$ cat config.mk
export PLATFORM = asap7
export DESIGN_NAME = uc_multiciclo
export DESIGN_NICKNAME = d
export VERILOG_FILES = /design/src/rtl/uc_multiciclo_pkg.sv /design/src/rtl/uc_multiciclo_decode.sv /design/src/rtl/uc_multiciclo.sv
export SDC_FILE = /design/constraint.sdc
export NUM_CORES = 1
export LEC_CHECK = 0
export BUFFER_PORTS_ARGS = -buffer_cell BUFx2_ASAP7_75t_R
export CAP_MARGIN = 15
export CORE_MARGIN = 3
export CORE_UTILIZATION = 51
export CORNER = BC
export DETAILED_ROUTE_END_ITERATION = 8
export PLACE_DENSITY = 0.79
export SYNTH_ARGS = -nofsm -noshare
export SYNTH_HDL_FRONTEND = slang
export SYNTH_SLANG_ARGS = --single-unit
$ cat constraint.sdc
# times in ps, capacitances in fF
create_clock -name clk -period 180 [get_ports clk]
set_input_delay 45 -clock clk [delete_from_list [all_inputs] [get_ports clk]]
set_output_delay 45 -clock clk [all_outputs]
set_load 2 [all_outputs]
$ cat src/rtl/uc_multiciclo_pkg.sv
// uc_pkg
// Shared definitions for the multicycle control unit: the controller state
// encoding, the instruction-class codes found in opcode[5:2] (instruction
// bits [15:12]), and the bundle of control fields produced by the decoder.
// No ports; imported by uc_decode and uc_multiciclo.
package uc_pkg;

    // Controller states; every instruction walks FETCH -> DECODE -> EXEC
    typedef enum logic [2:0] {
        IDLE   = 3'd0,
        FETCH  = 3'd1,
        DECODE = 3'd2,
        EXEC   = 3'd3,
        HALT   = 3'd4
    } state_e;

    // Instruction classes for the non-ALU half of the opcode space
    localparam logic [3:0] OP_LI   = 4'b0000;
    localparam logic [3:0] OP_J    = 4'b0001;
    localparam logic [3:0] OP_JZ   = 4'b0010;
    localparam logic [3:0] OP_JNZ  = 4'b0011;
    localparam logic [3:0] OP_NOP  = 4'b0100;
    localparam logic [3:0] OP_HALT = 4'b0101;

    // Bit of the 4-bit class that marks an ALU instruction (class 1xxx)
    localparam int ALU_CLASS_BIT = 3;

    // Width of the ALU operation field carried in the opcode
    localparam int ALU_W = 3;

    // Control fields for one instruction, as seen during EXEC
    typedef struct packed {
        logic             sInc;
        logic             sInm;
        logic             we3;
        logic             wez;
        logic             pcWe;
        logic [ALU_W-1:0] opAlu;
    } ctrl_t;

endpackage

$ cat src/rtl/uc_multiciclo_decode.sv
// uc_decode
// Purely combinational instruction decoder. Maps the opcode class and the
// zero flag to the control bundle the controller applies during EXEC.
// Ports:
//   opcode_i      instruction bits [15:10] from the IR
//   z_i           zero flag register output
//   ctrl_o        control bundle (sInc, sInm, we3, wez, pcWe, opAlu)
//   is_halt_o     opcode is HALT
//   is_illegal_o  opcode is in the unused class range 0110/0111
module uc_decode
    import uc_pkg::*;
#(
    parameter int OPW             = 6,
    parameter bit HALT_ON_ILLEGAL = 1'b0
) (
    input  logic [OPW-1:0] opcode_i,
    input  logic           z_i,
    output ctrl_t          ctrl_o,
    output logic           is_halt_o,
    output logic           is_illegal_o
);

    logic [3:0] opClass;
    logic       unused_low;

    assign opClass = opcode_i[OPW-1 -: 4];

    // The two low opcode bits carry no control meaning
    assign unused_low = ^opcode_i[OPW-5:0];

    // Start from "advance the PC, write nothing" and let each class add its
    // own enables; conditional jumps pick PC+1 when their condition fails.
    always_comb begin
        ctrl_o.sInc  = 1'b1;
        ctrl_o.sInm  = 1'b0;
        ctrl_o.we3   = 1'b0;
        ctrl_o.wez   = 1'b0;
        ctrl_o.pcWe  = 1'b1;
        ctrl_o.opAlu = '0;
        is_halt_o    = 1'b0;
        is_illegal_o = 1'b0;
        if (opClass[ALU_CLASS_BIT]) begin
            ctrl_o.opAlu = opcode_i[OPW-2 -: ALU_W];
            ctrl_o.we3   = 1'b1;
            ctrl_o.wez   = 1'b1;
        end else begin
            case (opClass)
                OP_LI: begin
                    ctrl_o.sInm = 1'b1;
                    ctrl_o.we3  = 1'b1;
                end
                OP_J:    ctrl_o.sInc = 1'b0;
                OP_JZ:   ctrl_o.sInc = ~z_i;
                OP_JNZ:  ctrl_o.sInc = z_i;
                OP_NOP:  ;
                OP_HALT: begin
                    is_halt_o   = 1'b1;
                    ctrl_o.pcWe = 1'b0;
                end
                default: begin
                    is_illegal_o = 1'b1;
                    ctrl_o.pcWe  = ~HALT_ON_ILLEGAL;
                end
            endcase
        end
    end

endmodule

$ cat src/rtl/uc_multiciclo.sv
// uc_multiciclo
// Multicycle control unit for the 16-bit-instruction CPU. Each instruction
// takes exactly three cycles: FETCH (load IR), DECODE (latch control fields),
// EXEC (apply PC / register / flag writes). A level-sensitive run input starts
// execution from IDLE and is checked again only at the end of each EXEC.
// Ports:
//   clk, reset      rising-edge clock, asynchronous active-low reset
//   opcode, z, run  IR bits [15:10], zero flag, run request
//   s_inc, s_inm, we3, wez, op_alu, pc_we, ir_we   datapath controls
//   halted, illegal status (illegal is sticky until reset)
// Optional feature, macro UC_RETIRE_CNT_EN: adds output retired[15:0], a
// wrapping count of EXEC cycles that were not illegal instructions.
module uc_multiciclo
    import uc_pkg::*;
#(
    parameter int OPW             = 6,
    parameter int ALUW            = 3,
    parameter bit HALT_ON_ILLEGAL = 1'b0
) (
    input  logic            clk,
    input  logic            reset,
    input  logic [OPW-1:0]  opcode,
    input  logic            z,
    input  logic            run,
    output logic            s_inc,
    output logic            s_inm,
    output logic            we3,
    output logic            wez,
    output logic [ALUW-1:0] op_alu,
    output logic            pc_we,
    output logic            ir_we,
    output logic            halted,
    output logic            illegal
`ifdef UC_RETIRE_CNT_EN
    ,
    output logic [15:0]     retired
`endif
);

    state_e           state_q;
    logic             sInc_q;
    logic             sInm_q;
    logic             we3_q;
    logic             wez_q;
    logic [ALU_W-1:0] opAlu_q;
    logic             pcWe_q;
    logic             irWe_q;
    logic             halted_q;
    logic             illegal_q;

    ctrl_t            dec;
    logic             decHalt;
    logic             decIllegal;

    uc_decode #(
        .OPW             (OPW),
        .HALT_ON_ILLEGAL (HALT_ON_ILLEGAL)
    ) u_decode (
        .opcode_i     (opcode),
        .z_i          (z),
        .ctrl_o       (dec),
        .is_halt_o    (decHalt),
        .is_illegal_o (decIllegal)
    );

    // Main sequencer. Every output is a register loaded on the edge that
    // enters the state it belongs to, so the enables line up exactly with
    // FETCH / EXEC. Control fields are latched on the DECODE -> EXEC edge;
    // z cannot change between DECODE and EXEC because the flag only updates
    // on wez at the end of an EXEC, so the value latched is the EXEC value.
    // Outside EXEC the control fields fall back to PC+1 / ALU result / op 0.
    always_ff @(posedge clk or negedge reset) begin
        if (!reset) begin
            state_q   <= IDLE;
            sInc_q    <= 1'b1;
            sInm_q    <= 1'b0;
            we3_q     <= 1'b0;
            wez_q     <= 1'b0;
            opAlu_q   <= '0;
            pcWe_q    <= 1'b0;
            irWe_q    <= 1'b0;
            halted_q  <= 1'b0;
            illegal_q <= 1'b0;
        end else begin
            sInc_q  <= 1'b1;
            sInm_q  <= 1'b0;
            we3_q   <= 1'b0;
            wez_q   <= 1'b0;
            opAlu_q <= '0;
            pcWe_q  <= 1'b0;
            irWe_q  <= 1'b0;
            case (state_q)
                IDLE: begin
                    if (run) begin
                        state_q <= FETCH;
                        irWe_q  <= 1'b1;
                    end
                end
                FETCH: state_q <= DECODE;
                DECODE: begin
                    state_q <= EXEC;
                    sInc_q  <= dec.sInc;
                    sInm_q  <= dec.sInm;
                    we3_q   <= dec.we3;
                    wez_q   <= dec.wez;
                    opAlu_q <= dec.opAlu;
                    pcWe_q  <= dec.pcWe;
                    if (decIllegal) begin
                        illegal_q <= 1'b1;
                    end
                end
                EXEC: begin
                    if (decHalt || (decIllegal && HALT_ON_ILLEGAL)) begin
                        state_q  <= HALT;
                        halted_q <= 1'b1;
                    end else if (run) begin
                        state_q <= FETCH;
                        irWe_q  <= 1'b1;
                    end else begin
                        state_q <= IDLE;
                    end
                end
                HALT: begin
                    if (!run) begin
                        state_q  <= IDLE;
                        halted_q <= 1'b0;
                    end
                end
                default: state_q <= IDLE;
            endcase
        end
    end

    assign s_inc   = sInc_q;
    assign s_inm   = sInm_q;
    assign we3     = we3_q;
    assign wez     = wez_q;
    assign op_alu  = ALUW'(opAlu_q);
    assign pc_we   = pcWe_q;
    assign ir_we   = irWe_q;
    assign halted  = halted_q;
    assign illegal = illegal_q;

`ifdef UC_RETIRE_CNT_EN
    logic [15:0] retired_q;
    logic [15:0] retired_d;

    // Count every EXEC that is not an illegal opcode; the IR is stable
    // throughout EXEC so the live decode identifies the instruction.
    always_comb begin
        retired_d = retired_q;
        if (state_q == EXEC && !decIllegal) begin
            retired_d = retired_q + 16'd1;
        end
    end

    // Retire counter register, wraps naturally at 16 bits
    always_ff @(posedge clk or negedge reset) begin
        if (!reset) begin
            retired_q <= 16'd0;
        end else begin
            retired_q <= retired_d;
        end
    end

    assign retired = retired_q;
`endif

endmodule

### Yosys cells after proc, flatten, opt, wreduce, memory -nomap -nowiden

Index checks and enable logic that the tools add are counted.

* output and inout bits: 11
* input port bits: 10
* bits in registers: 14

* bitwise operators: 1
* equal/unequal tests: 12
* multiplexer cells: 29
* reduce and logical (&&, ||, !) cells: 7

Operators by type and width (number)
* $mux 1: 18
* $mux 3: 5
* $pmux 3 s5: 1
* $eq 4x2->1 const B: 2
* $eq 4x3->1 const B: 2
* $eq 3x2->1 const B: 2
* $ne 2x2->1 const B: 3
* $reduce_or 6->1: 1
* $eq 4x1->1 const B: 1
* $logic_not 4->1: 1
* $mux 2: 2
* $pmux 1 s2: 2
* $reduce_and 2->1: 2
* $eq 3x1->1 const B: 1
* $eq 3x3->1 const B: 1
* $logic_not 3->1: 1
* $pmux 1 s3: 1
* $reduce_and 3->1: 1
* $reduce_bool 2->1: 1
* $not 1->1: 1

### Logic depth before layout (Yosys ltp)

Gate-level depths: netlist of the first run.

* depth in word-level cells: 5
* mapped depth: 4
* gate-level depth less buffers: 4

### Modules after synthesis

A second synthesis of the first run with hierarchy kept.

* cell total of the unflattened synthesis: 76
* area total of the unflattened synthesis: 10.468 um^2

By module, submodules not included
* uc_multiciclo: sequential area each 5.307 um^2, times used 1, cells each 59, area an instance 8.952 um^2
* uc_decode: sequential area each 0.000 um^2, times used 1, cells each 17, area an instance 1.516 um^2

### Least setup slack after synthesis of the first run

No wires, ideal clock.

* path kind: reg-to-reg
* start point: reg state_q[1]
* end point: reg we3_q (netlist: we3)
* required time: 165.4 ps
* period minus slack after synthesis: 151.2 ps
* library setup time: 14.6 ps
* cell stages (with the launch flop): 5
* slack: 28.8 ps
* arrival time: 136.6 ps
* cells stage by stage: DFFASRHQNx1 > INVx4 > AND3x4 > AND5x2 > OR2x2

* cells in the longest elaborated chain, start to end: 2

RTL lines
* start, declared: line uc_multiciclo.sv:40 `state_e state_q;`
* start signal, assigned: line uc_multiciclo.sv:74 `state_q <= IDLE;`
* start signal, assigned: line uc_multiciclo.sv:95 `state_q <= FETCH;`
* start signal, assigned: line uc_multiciclo.sv:99 `FETCH: state_q <= DECODE;`
* $eq 3x2->1: line uc_multiciclo.sv:92 `case (state_q)`
* $mux 1: line uc_multiciclo.sv:92
* end signal, assigned: line uc_multiciclo.sv:104 `we3_q <= dec.we3;`
* end, declared: line uc_multiciclo.sv:43 `logic we3_q;`

No other way between the ends.
A chain may end at the register's enable or synchronous reset.

### Final worst setup path of the first run

* start point: reg halted_q (netlist: halted)
* end point: out halted

RTL lines
* start, declared: line uc_multiciclo.sv:48 `logic halted_q;`
* start signal, assigned: line uc_multiciclo.sv:82 `halted_q <= 1'b0;`
* start signal, assigned: line uc_multiciclo.sv:115 `halted_q <= 1'b1;`
* start signal, assigned: line uc_multiciclo.sv:126 `halted_q <= 1'b0;`
* end, declared: line uc_multiciclo.sv:32 `output logic halted,`

No word-level cell between the ends.

==> flow_summary_export.csv, run 1 <==
group,metric,value,unit
synth,ys_seq_area_frac,0.553,
power_and_ir_drop,p_leak,5.63,nW
worst_setup_path,ff2ff_setup_slack,35,ps
finish,drive_gt1_frac,0.390,
synth,syn_inst,65,
detailed_routing,wire_per_inst,1.26,µm
sta,min_period_over_period,0.838,
clocking,hold_buffers,0,
floorplan,die_w,10.3,µm
placement,dpl.hpwl,146,µm
placement,port_buffers,18,
sta,worst_hold_slack,17.0,ps
worst_setup_path,worstSetupEndpointType,"output port",
sta,setup_viol,0,
worst_setup_path,crit_fanout,3,
detailed_routing,drc,0,
clocking,cts_buffers,3,
placement,place_congestion,0.470,
floorplan,num_io_pins,21,
worst_setup_path,worstSetupPathType,"register to output port",
detailed_routing,totalWireLength,164,µm
global_route,grt_pass1_wl,265,µm
finish,fin_nets,112,
global_route,grt_start_max_net_pins,15,
sta,timing.setup.tns,0,ps
global_route,grt.total_usage,0.0198,
synth,synth.distinct_cells,21,
floorplan,row_count,15,
sta,rsz0062_at_grt,"no",
placement,post-place-cells,127,
outcome,status,"complete, no violations",
floorplan,start_util,0.555,
clocking,cts-resized-gates,0,
floorplan,core_area,17.3,µm²
synth,ys_seq_elements,14,
clocking,cts_buffer_depth,2,
sta,finalHoldViolations,0,
worst_setup_path,crit_arrival,106,ps
run,maxCapViolations,0,
finish,layout.cells.non_filler,130,
clocking,htree_levels,1,
power_and_ir_drop,powerDensity,32400,mW/mm²
synth,syn_area_per_cell,0.148,µm²
worst_setup_path,max_stage_delay,50,ps
worst_setup_path,crit_chain,"INVx1 -> BUFx2",
sta,fin_skew,1.23,ps
synth,synth_flop_cell,"DFFASRHQNx1",
hold_path,hp-class,"input port to asynchronous set/reset pin",
detailed_routing,dr.pass1.iters,2,
finish,nFillCells,90,
clocking,cts_tree,"done",
finish,design_area,12.6,µm²
finish,area_growth,31.3,%
sta,timing.final.crit_period,151,ps
worst_setup_path,path_delay_family,"flip-flops",
detailed_routing,drt_iter0_markers,5,
clocking,clockRootBuffer,"BUFx2",
power_and_ir_drop,finalPower,0.409,mW
worst_setup_path,critPathBufInv,2,
synth,ys_async_sr_fraction,1.00,
detailed_routing,vias,625,
floorplan,die-area,107,µm²
finish,post-route-util,0.729,
detailed_routing,detail-route-antenna-nets,0,
sta,slew_viol_final,0,
sta,fmax,6630,MHz
global_route,grt-ovfl-total,0,
synth,ys_warn_count,1,
floorplan,die_h,10.3,µm
sta,layout_setup_ws,29.2,ps
synth,netlist_area,9.59,µm²
clocking,clock_sinks,14,
worst_setup_path,crit_path_start_kind,"register",
clocking,worst_skew_pair.late_latency,30,ps
sta,worst_pin_slew,43.2,ps
placement,place_area,12.4,µm²
global_route,grt_pass1_vias,572,
worst_setup_path,worst_path_max_delay_cell,"DFFASRHQNx1",
detailed_routing,via_per_inst,4.81,
finish,antenna_cells,0,
clocking,cts_setup_buffers,0,
clocking,clkTransAtPathRegs,17,ps
power_and_ir_drop,worst_ir_drop_vdd,0.00978,V
placement,post-place-ws,23.8,ps
worst_setup_path,cp.required,135,ps
sta,max-slew-margin-rel,0.865,
==> layout by cell type, fill, tap and decap left out, types with 2 or more instances in the layout <==
cell         instances
TIEHIx1             14
OA21x2               3
INVx1               19
DFFASRHQNx1         14
OR3x1                2
BUFx2               21
BUFx3                2
AND3x1               7
AND2x2               5
==> flip-flops by register name (all words and copies together) (netlist names) <==
signal / cells
state_q: 3
halted: 1
ir_we: 1
illegal: 1
s_inc: 1
we3: 1
op_alu: 3
wez: 1
pc_we: 1
s_inm: 1
==> final timing paths <==
| check | start | end | depth (start not counted) |
|---|---|---|---|
| max | halted | halted | 2 |
| min | reset | we3 | 1 |
| max reg2reg | state_q[1] | we3 | 4 |
| min reg2reg | halted | halted | 1 |
| max in group asynchronous | reset | s_inc | 1 |
| min in group clk | opcode[4] | op_alu[2] | 2 |
==> logic make-up after synthesis <==
group	count (synthesis)	synth area share
buffers and inverters	21	0.111
other	1	0.00456
DFF	14	0.553
xor gates and xnor gates	2	0.0334
AOI/OAI and AO/OA	7	0.0775
and+or+nand+nor	20	0.220
==> worst register-to-register path, stage delays in order (launching register included) <==
cell and delay [ps]:
DFFASRHQNx1 52, INVx4 11, AND3x4 26, AND5x2 31
OR2x2 14
==> Yosys cell counts, types with 2 or more instances <==
master       number  area share
OR3x1             2       0.018
AND3x1            7       0.064
INVx1            19       0.087
AND2x2            5       0.046
OA21x2            3       0.032
DFFASRHQNx1      14        0.55
==> per-layer routing <==
metal	GRT usage	wire, µm	vias up
M1	-	-	254
M2	0.0320	49	317
M3	0.0365	75	39
M4	0.0185	27	15
M5	0.0112	11	0
M6	0	0	0
M7	0	0	-
==> cell type report <==
type / instances / area, µm² / area share
tap: 30 / 0.875 / 0.0694
tie: 14 / 0.612 / 0.0486
sequential: 14 / 5.31 / 0.421
timing repair buffer: 20 / 1.49 / 0.118
inverter: 20 / 0.919 / 0.0729
clock buffer: 3 / 0.219 / 0.0174
multi-input combinational: 29 / 3.18 / 0.252
==> report_power, final <==
group / switching (mW) / leakage [nW] / internal [mW]
clock: 0.0332 / 0.130 / 0.0226
sequential: 0.0166 / 1.53 / 0.139
combinational: 0.0895 / 3.97 / 0.107
total: 0.139 / 5.63 / 0.269
No activity file was read; power rests on OpenSTA's default activity.
==> run 2, diff against run 1 <==
==> constraint.sdc (replaced) <==
# times in ps, capacitances in fF
create_clock -name clk -period 140 [get_ports clk]
set_input_delay 35 -clock clk [delete_from_list [all_inputs] [get_ports clk]]
set_output_delay 35 -clock clk [all_outputs]
set_load 2 [all_outputs]
==> flow_summary_export.csv, run 2 (synthesis gave the netlist of run 1 again) <==
group,metric,value,unit
sta,min_period_over_period,0.977,
worst_setup_path,critical_path.startpoint,"state_q[1]",
global_route,grt-ovfl-total,0,
worst_setup_path,crit_chain,"INVx4 -> AND3x4 -> AND5x2 -> OR2x2",
worst_setup_path,crit_arrival,154,ps
worst_setup_path,worstSetupEndpointType,"register",
detailed_routing,dr.pass1.iters,2,
clocking,htree_levels,1,
detailed_routing,detail-route-antenna-nets,0,
floorplan,core_area,17.3,µm²
clocking,clkTransAtPathRegs,17,ps
clocking,clockRootBuffer,"BUFx2",
finish,mostFrequentLayoutCell,"BUFx2",
worst_setup_path,max_stage_delay,52,ps
power_and_ir_drop,p_leak,6.18,nW
global_route,grt_start_max_net_pins,15,
clocking,cts_setup_buffers,1,
floorplan,die_h,10.3,µm
global_route,grt_pass1_vias,649,
finish,final_cell_mix,"BUFx2 (21), INVx1 (19), DFFASRHQNx1 (14), TIEHIx1 (14), BUFx3 (9)",
sta,rsz0062_at_grt,"no",
floorplan,start_util,0.555,
placement,place_congestion,0.468,
finish,fin_nets,119,
sta,timing.setup.tns,0,ps
worst_setup_path,rr_startpoint,"state_q[1]",
worst_setup_path,crit_path_start_kind,"register",
detailed_routing,wire_per_inst,1.26,µm
worst_setup_path,r2r_end,"we3",
global_route,grt.busiest_layer,"M3",
global_route,grt.total_usage,0.0213,
sta,finalHoldViolations,0,
placement,dpl.hpwl,155,µm
clocking,clock_sinks,14,
run,maxCapViolations,0,
floorplan,row_count,15,
outcome,status,"complete, no violations",
placement,post-place-ws,-1.23,ps
finish,area_growth,37.7,%
clocking,cts_tree,"done",
sta,setup_viol,0,
global_route,grt_pass1_wl,291,µm
placement,port_buffers,18,
detailed_routing,via_per_inst,4.56,
power_and_ir_drop,finalPower,0.542,mW
power_and_ir_drop,worst_ir_drop_vdd,0.0128,V
global_route,grt_use_m4,0.0185,
finish,drive_gt1_frac,0.430,
clocking,hold_buffers,0,
finish,nFillCells,94,
worst_setup_path,worstSetupPathType,"register to register",
global_route,m2_usage,0.0370,
sta,layout_setup_ws,3.18,ps
global_route,gr-usage-m3,0.0404,
finish,antenna_cells,0,
detailed_routing,vias,625,
sta,slew_viol_final,0,
detailed_routing,totalWireLength,173,µm
sta,fmax,7310,MHz
floorplan,die-area,107,µm²
floorplan,die_w,10.3,µm
detailed_routing,drt_iter0_markers,15,
power_and_ir_drop,powerDensity,41000,mW/mm²
worst_setup_path,worst_path_max_delay_cell,"DFFASRHQNx1",
clocking,cts-resized-gates,0,
detailed_routing,drc,0,
sta,worst_pin_slew,44.5,ps
floorplan,num_io_pins,21,
worst_setup_path,cp.required,157,ps
sta,fin_skew,1.93,ps
clocking,worst_skew_pair.late_latency,30,ps
worst_setup_path,crit_fanout,4,
worst_setup_path,path_delay_family,"simple AND/OR/NAND/NOR gates",
clocking,cts_buffers,3,
worst_setup_path,critPathBufInv,1,
sta,max-slew-margin-rel,0.861,
clocking,cts_buffer_depth,2,
worst_setup_path,ff2ff_path_depth,4,
hold_path,hp-class,"input port to asynchronous set/reset pin",
worst_setup_path,ff2ff_setup_slack,3,ps
sta,timing.final.crit_period,137,ps
-- run 2: changes by cell type in the layout (fill, tap and decap cells not counted), sizes merged --
cell / delta
BUF: +7
-- run 2: how the worst max path moves through the flow --
| stage | endpoint | slack [ps] | cells past startpoint |
|---|---|---|---|
| global placement | state_q[2] | -1 | 5 |
| finish | we3 | 3 | 4 |
| global route | we3 | 0.3 | 4 |
| CTS | we3 | 4 | 4 |
| detailed placement | state_q[2] | -1 | 5 |
| floorplan | we3 | -5 | 4 |
-- run 2: cell type report --
cell class | count | area, µm² | share of cell area
Sequential cell | 14 | 5.31 | 0.402
Inverter | 20 | 0.919 | 0.0695
Clock buffer | 3 | 0.219 | 0.0166
Timing Repair Buffer | 27 | 2.10 | 0.159
Multi-Input combinational cell | 29 | 3.18 | 0.241
Tap cell | 30 | 0.875 | 0.0662
Tie cell | 14 | 0.612 | 0.0464
-- run 2: per-stage QoR --
| step | utilization | hold WS [ps] | area [µm²] | instances |
|---|---|---|---|---|
| final | 0.765 | 6.98 | 13.2 | 137 |
| after global routing | 0.765 | 7.60 | 13.2 | 137 |
| after CTS | 0.765 | 7.46 | 13.2 | 137 |
| after detailed placement | 0.747 | 39.6 | 12.9 | 133 |
| after global placement | 0.747 | 39.6 | 12.9 | 133 |
| after floorplan | - | 9.21 | 10.2 | 78 |
-- run 2: where the power goes --
group	internal (mW)	switching [mW]	total [mW]
logic	0.149	0.122	0.271
clock network	0.0291	0.0424	0.0714
registers	0.179	0.0203	0.200
-- run 2: worst reg2reg max path, stage delays in order, from the launching register on --
cell	delay [ps]
DFFASRHQNx1	52
INVx4	11
AND3x4	22
AND5x2	24
OR2x2	15
-- run 2: per-layer routing --
metal	part of all wire	routed length, µm
M2	0.35	60
M3	0.46	79
M4	0.14	24
M5	0.046	8
M6	0	0
M7	0	0
==> run 3, diff against run 2 <==
--- a/config.mk
+++ b/config.mk
@@ -12,6 +12,7 @@
 export CORNER = BC
 export DETAILED_ROUTE_END_ITERATION = 8
 export PLACE_DENSITY = 0.79
+export REMOVE_ABC_BUFFERS = 1
 export SYNTH_ARGS = -nofsm -noshare
 export SYNTH_HDL_FRONTEND = slang
 export SYNTH_SLANG_ARGS = --single-unit
==> flow_summary_export.csv, run 3 (synthesis gave the netlist of run 1 again) <==
group,metric,value,unit
outcome,status,"complete, no violations",
finish,area_growth,42.2,%
floorplan,die_h,10.3,µm
power_and_ir_drop,p_leak,6.61,nW
finish,fin_nets,122,
worst_setup_path,ff2ff_setup_slack,5,ps
worst_setup_path,ff2ff_path_depth,4,
detailed_routing,via_per_inst,4.70,
detailed_routing,vias,663,
clocking,clock_sinks,14,
sta,fmax,7400,MHz
worst_setup_path,worstSetupEndpointType,"register",
floorplan,die_w,10.3,µm
run,maxCapViolations,0,
worst_setup_path,worstSetupPathType,"register to register",
power_and_ir_drop,powerDensity,43100,mW/mm²
power_and_ir_drop,worst_ir_drop_vdd,0.0119,V
worst_setup_path,crit_path_start_kind,"register",
clocking,cts-resized-gates,0,
sta,min_period_over_period,0.965,
power_and_ir_drop,finalPower,0.588,mW
finish,nFillCells,79,
clocking,cts_tree,"done",
finish,design_area,13.6,µm²
placement,dpl.hpwl,162,µm
clocking,clkTransAtPathRegs,18,ps
worst_setup_path,crit_arrival,155,ps
finish,mostFrequentLayoutCell,"BUFx2",
global_route,grt_start_max_net_pins,15,
placement,post-place-cells,136,
sta,finalHoldViolations,0,
floorplan,row_count,15,
global_route,grt_pass1_vias,641,
sta,timing.setup.tns,0,ps
global_route,grt_pass1_wl,295,µm
global_route,grt-ovfl-total,0,
finish,final_cell_mix,"BUFx2 (21), INVx1 (19), DFFASRHQNx1 (14), TIEHIx1 (14), BUFx3 (12)",
detailed_routing,drt_iter0_markers,14,
finish,layout.cells.non_filler,141,
detailed_routing,wire_per_inst,1.32,µm
clocking,cts_buffer_depth,2,
sta,max-slew-margin-rel,0.864,
floorplan,num_io_pins,21,
detailed_routing,drc,0,
clocking,htree_levels,1,
floorplan,start_util,0.555,
finish,antenna_cells,0,
worst_setup_path,rr_startpoint,"state_q[1]",
floorplan,core_area,17.3,µm²
detailed_routing,totalWireLength,186,µm
sta,rsz0062_at_grt,"no",
worst_setup_path,crit_fanout,4,
placement,port_buffers,18,
sta,fin_skew,1.52,ps
placement,place_area,13.2,µm²
worst_setup_path,cp.required,160,ps
sta,worst_pin_slew,43.4,ps
worst_setup_path,r2r_end,"we3",
floorplan,die-area,107,µm²
finish,drive_gt1_frac,0.450,
sta,setup_viol,0,
sta,timing.final.crit_period,135,ps
sta,slew_viol_final,0,
clocking,clockRootBuffer,"BUFx2",
clocking,worst_skew_pair.late_latency,30,ps
clocking,cts_buffers,3,
hold_path,hp-class,"input port to asynchronous set/reset pin",
detailed_routing,detail-route-antenna-nets,0,
sta,worst_hold_slack,5.96,ps
detailed_routing,dr.pass1.iters,3,
global_route,grt.total_usage,0.0225,
placement,place_congestion,0.474,
## run 3: cell types whose count changed in the layout (fill, tap and decap cells not counted)
cell	previous run	this run
BUFx3	9	12
BUFx8	0	1
## run 3: stage by stage
step,setup slack (ps),utilization
floorplan,-11.3,-
global placement,-1.50,0.762
detailed placement,-2.03,0.762
CTS,5.18,0.790
global route,1.81,0.790
finish,4.95,0.790
## run 3: layout make-up
| type | count | area (µm²) | area share |
|---|---|---|---|
| repair buffers | 30 | 2.36 | 0.173 |
| multi-input cells | 29 | 3.18 | 0.233 |
| clock buffers | 4 | 0.394 | 0.0288 |
| flip-flops and latches | 14 | 5.31 | 0.389 |
| inverters | 20 | 0.919 | 0.0673 |
| tie cells | 14 | 0.612 | 0.0449 |
| well taps | 30 | 0.875 | 0.0641 |
## run 3: timing repair
action                                  4_1_cts  5_1_grt
hold buffers                                  0        0
endpoints found under the setup margin        2        0
setup buffers                                 1        0
endpoints found under the hold margin         0        0
## run 3: how the worst max path moves through the flow
stage	startpoint	end	slack (ps)	cells after the start
6_report	state_q[1]	we3	5	4
5_1_grt	halted	halted	2	2
3_3_place_gp	opcode[2]	state_q[2]	-2	5
4_1_cts	state_q[1]	we3	5	4
3_5_place_dp	opcode[2]	state_q[2]	-2	5
2_1_floorplan	state_q[1]	we3	-11	4
## run 3: routing by layer
layer / GRT usage / share of wire / wire, µm
M3: 0.0398 / 0.43 / 80
M4: 0.0122 / 0.13 / 25
M6: 0 / 0 / 0
M5: 0.0239 / 0.12 / 23
M7: 0 / 0 / 0
M2: 0.0364 / 0.31 / 57
## run 3: power breakdown
part / total (mW) / switching (mW) / internal, mW
Combinational: 0.280 / 0.123 / 0.158
Clock: 0.108 / 0.0468 / 0.0608
Sequential: 0.200 / 0.0208 / 0.179
Total: 0.588 / 0.190 / 0.398
## run 3: worst max-delay path: stages, from the launching register on
cell and delay, ps:
DFFASRHQNx1 53, INVx4 9, AND3x4 22, AND5x2 24, OR2x2 15
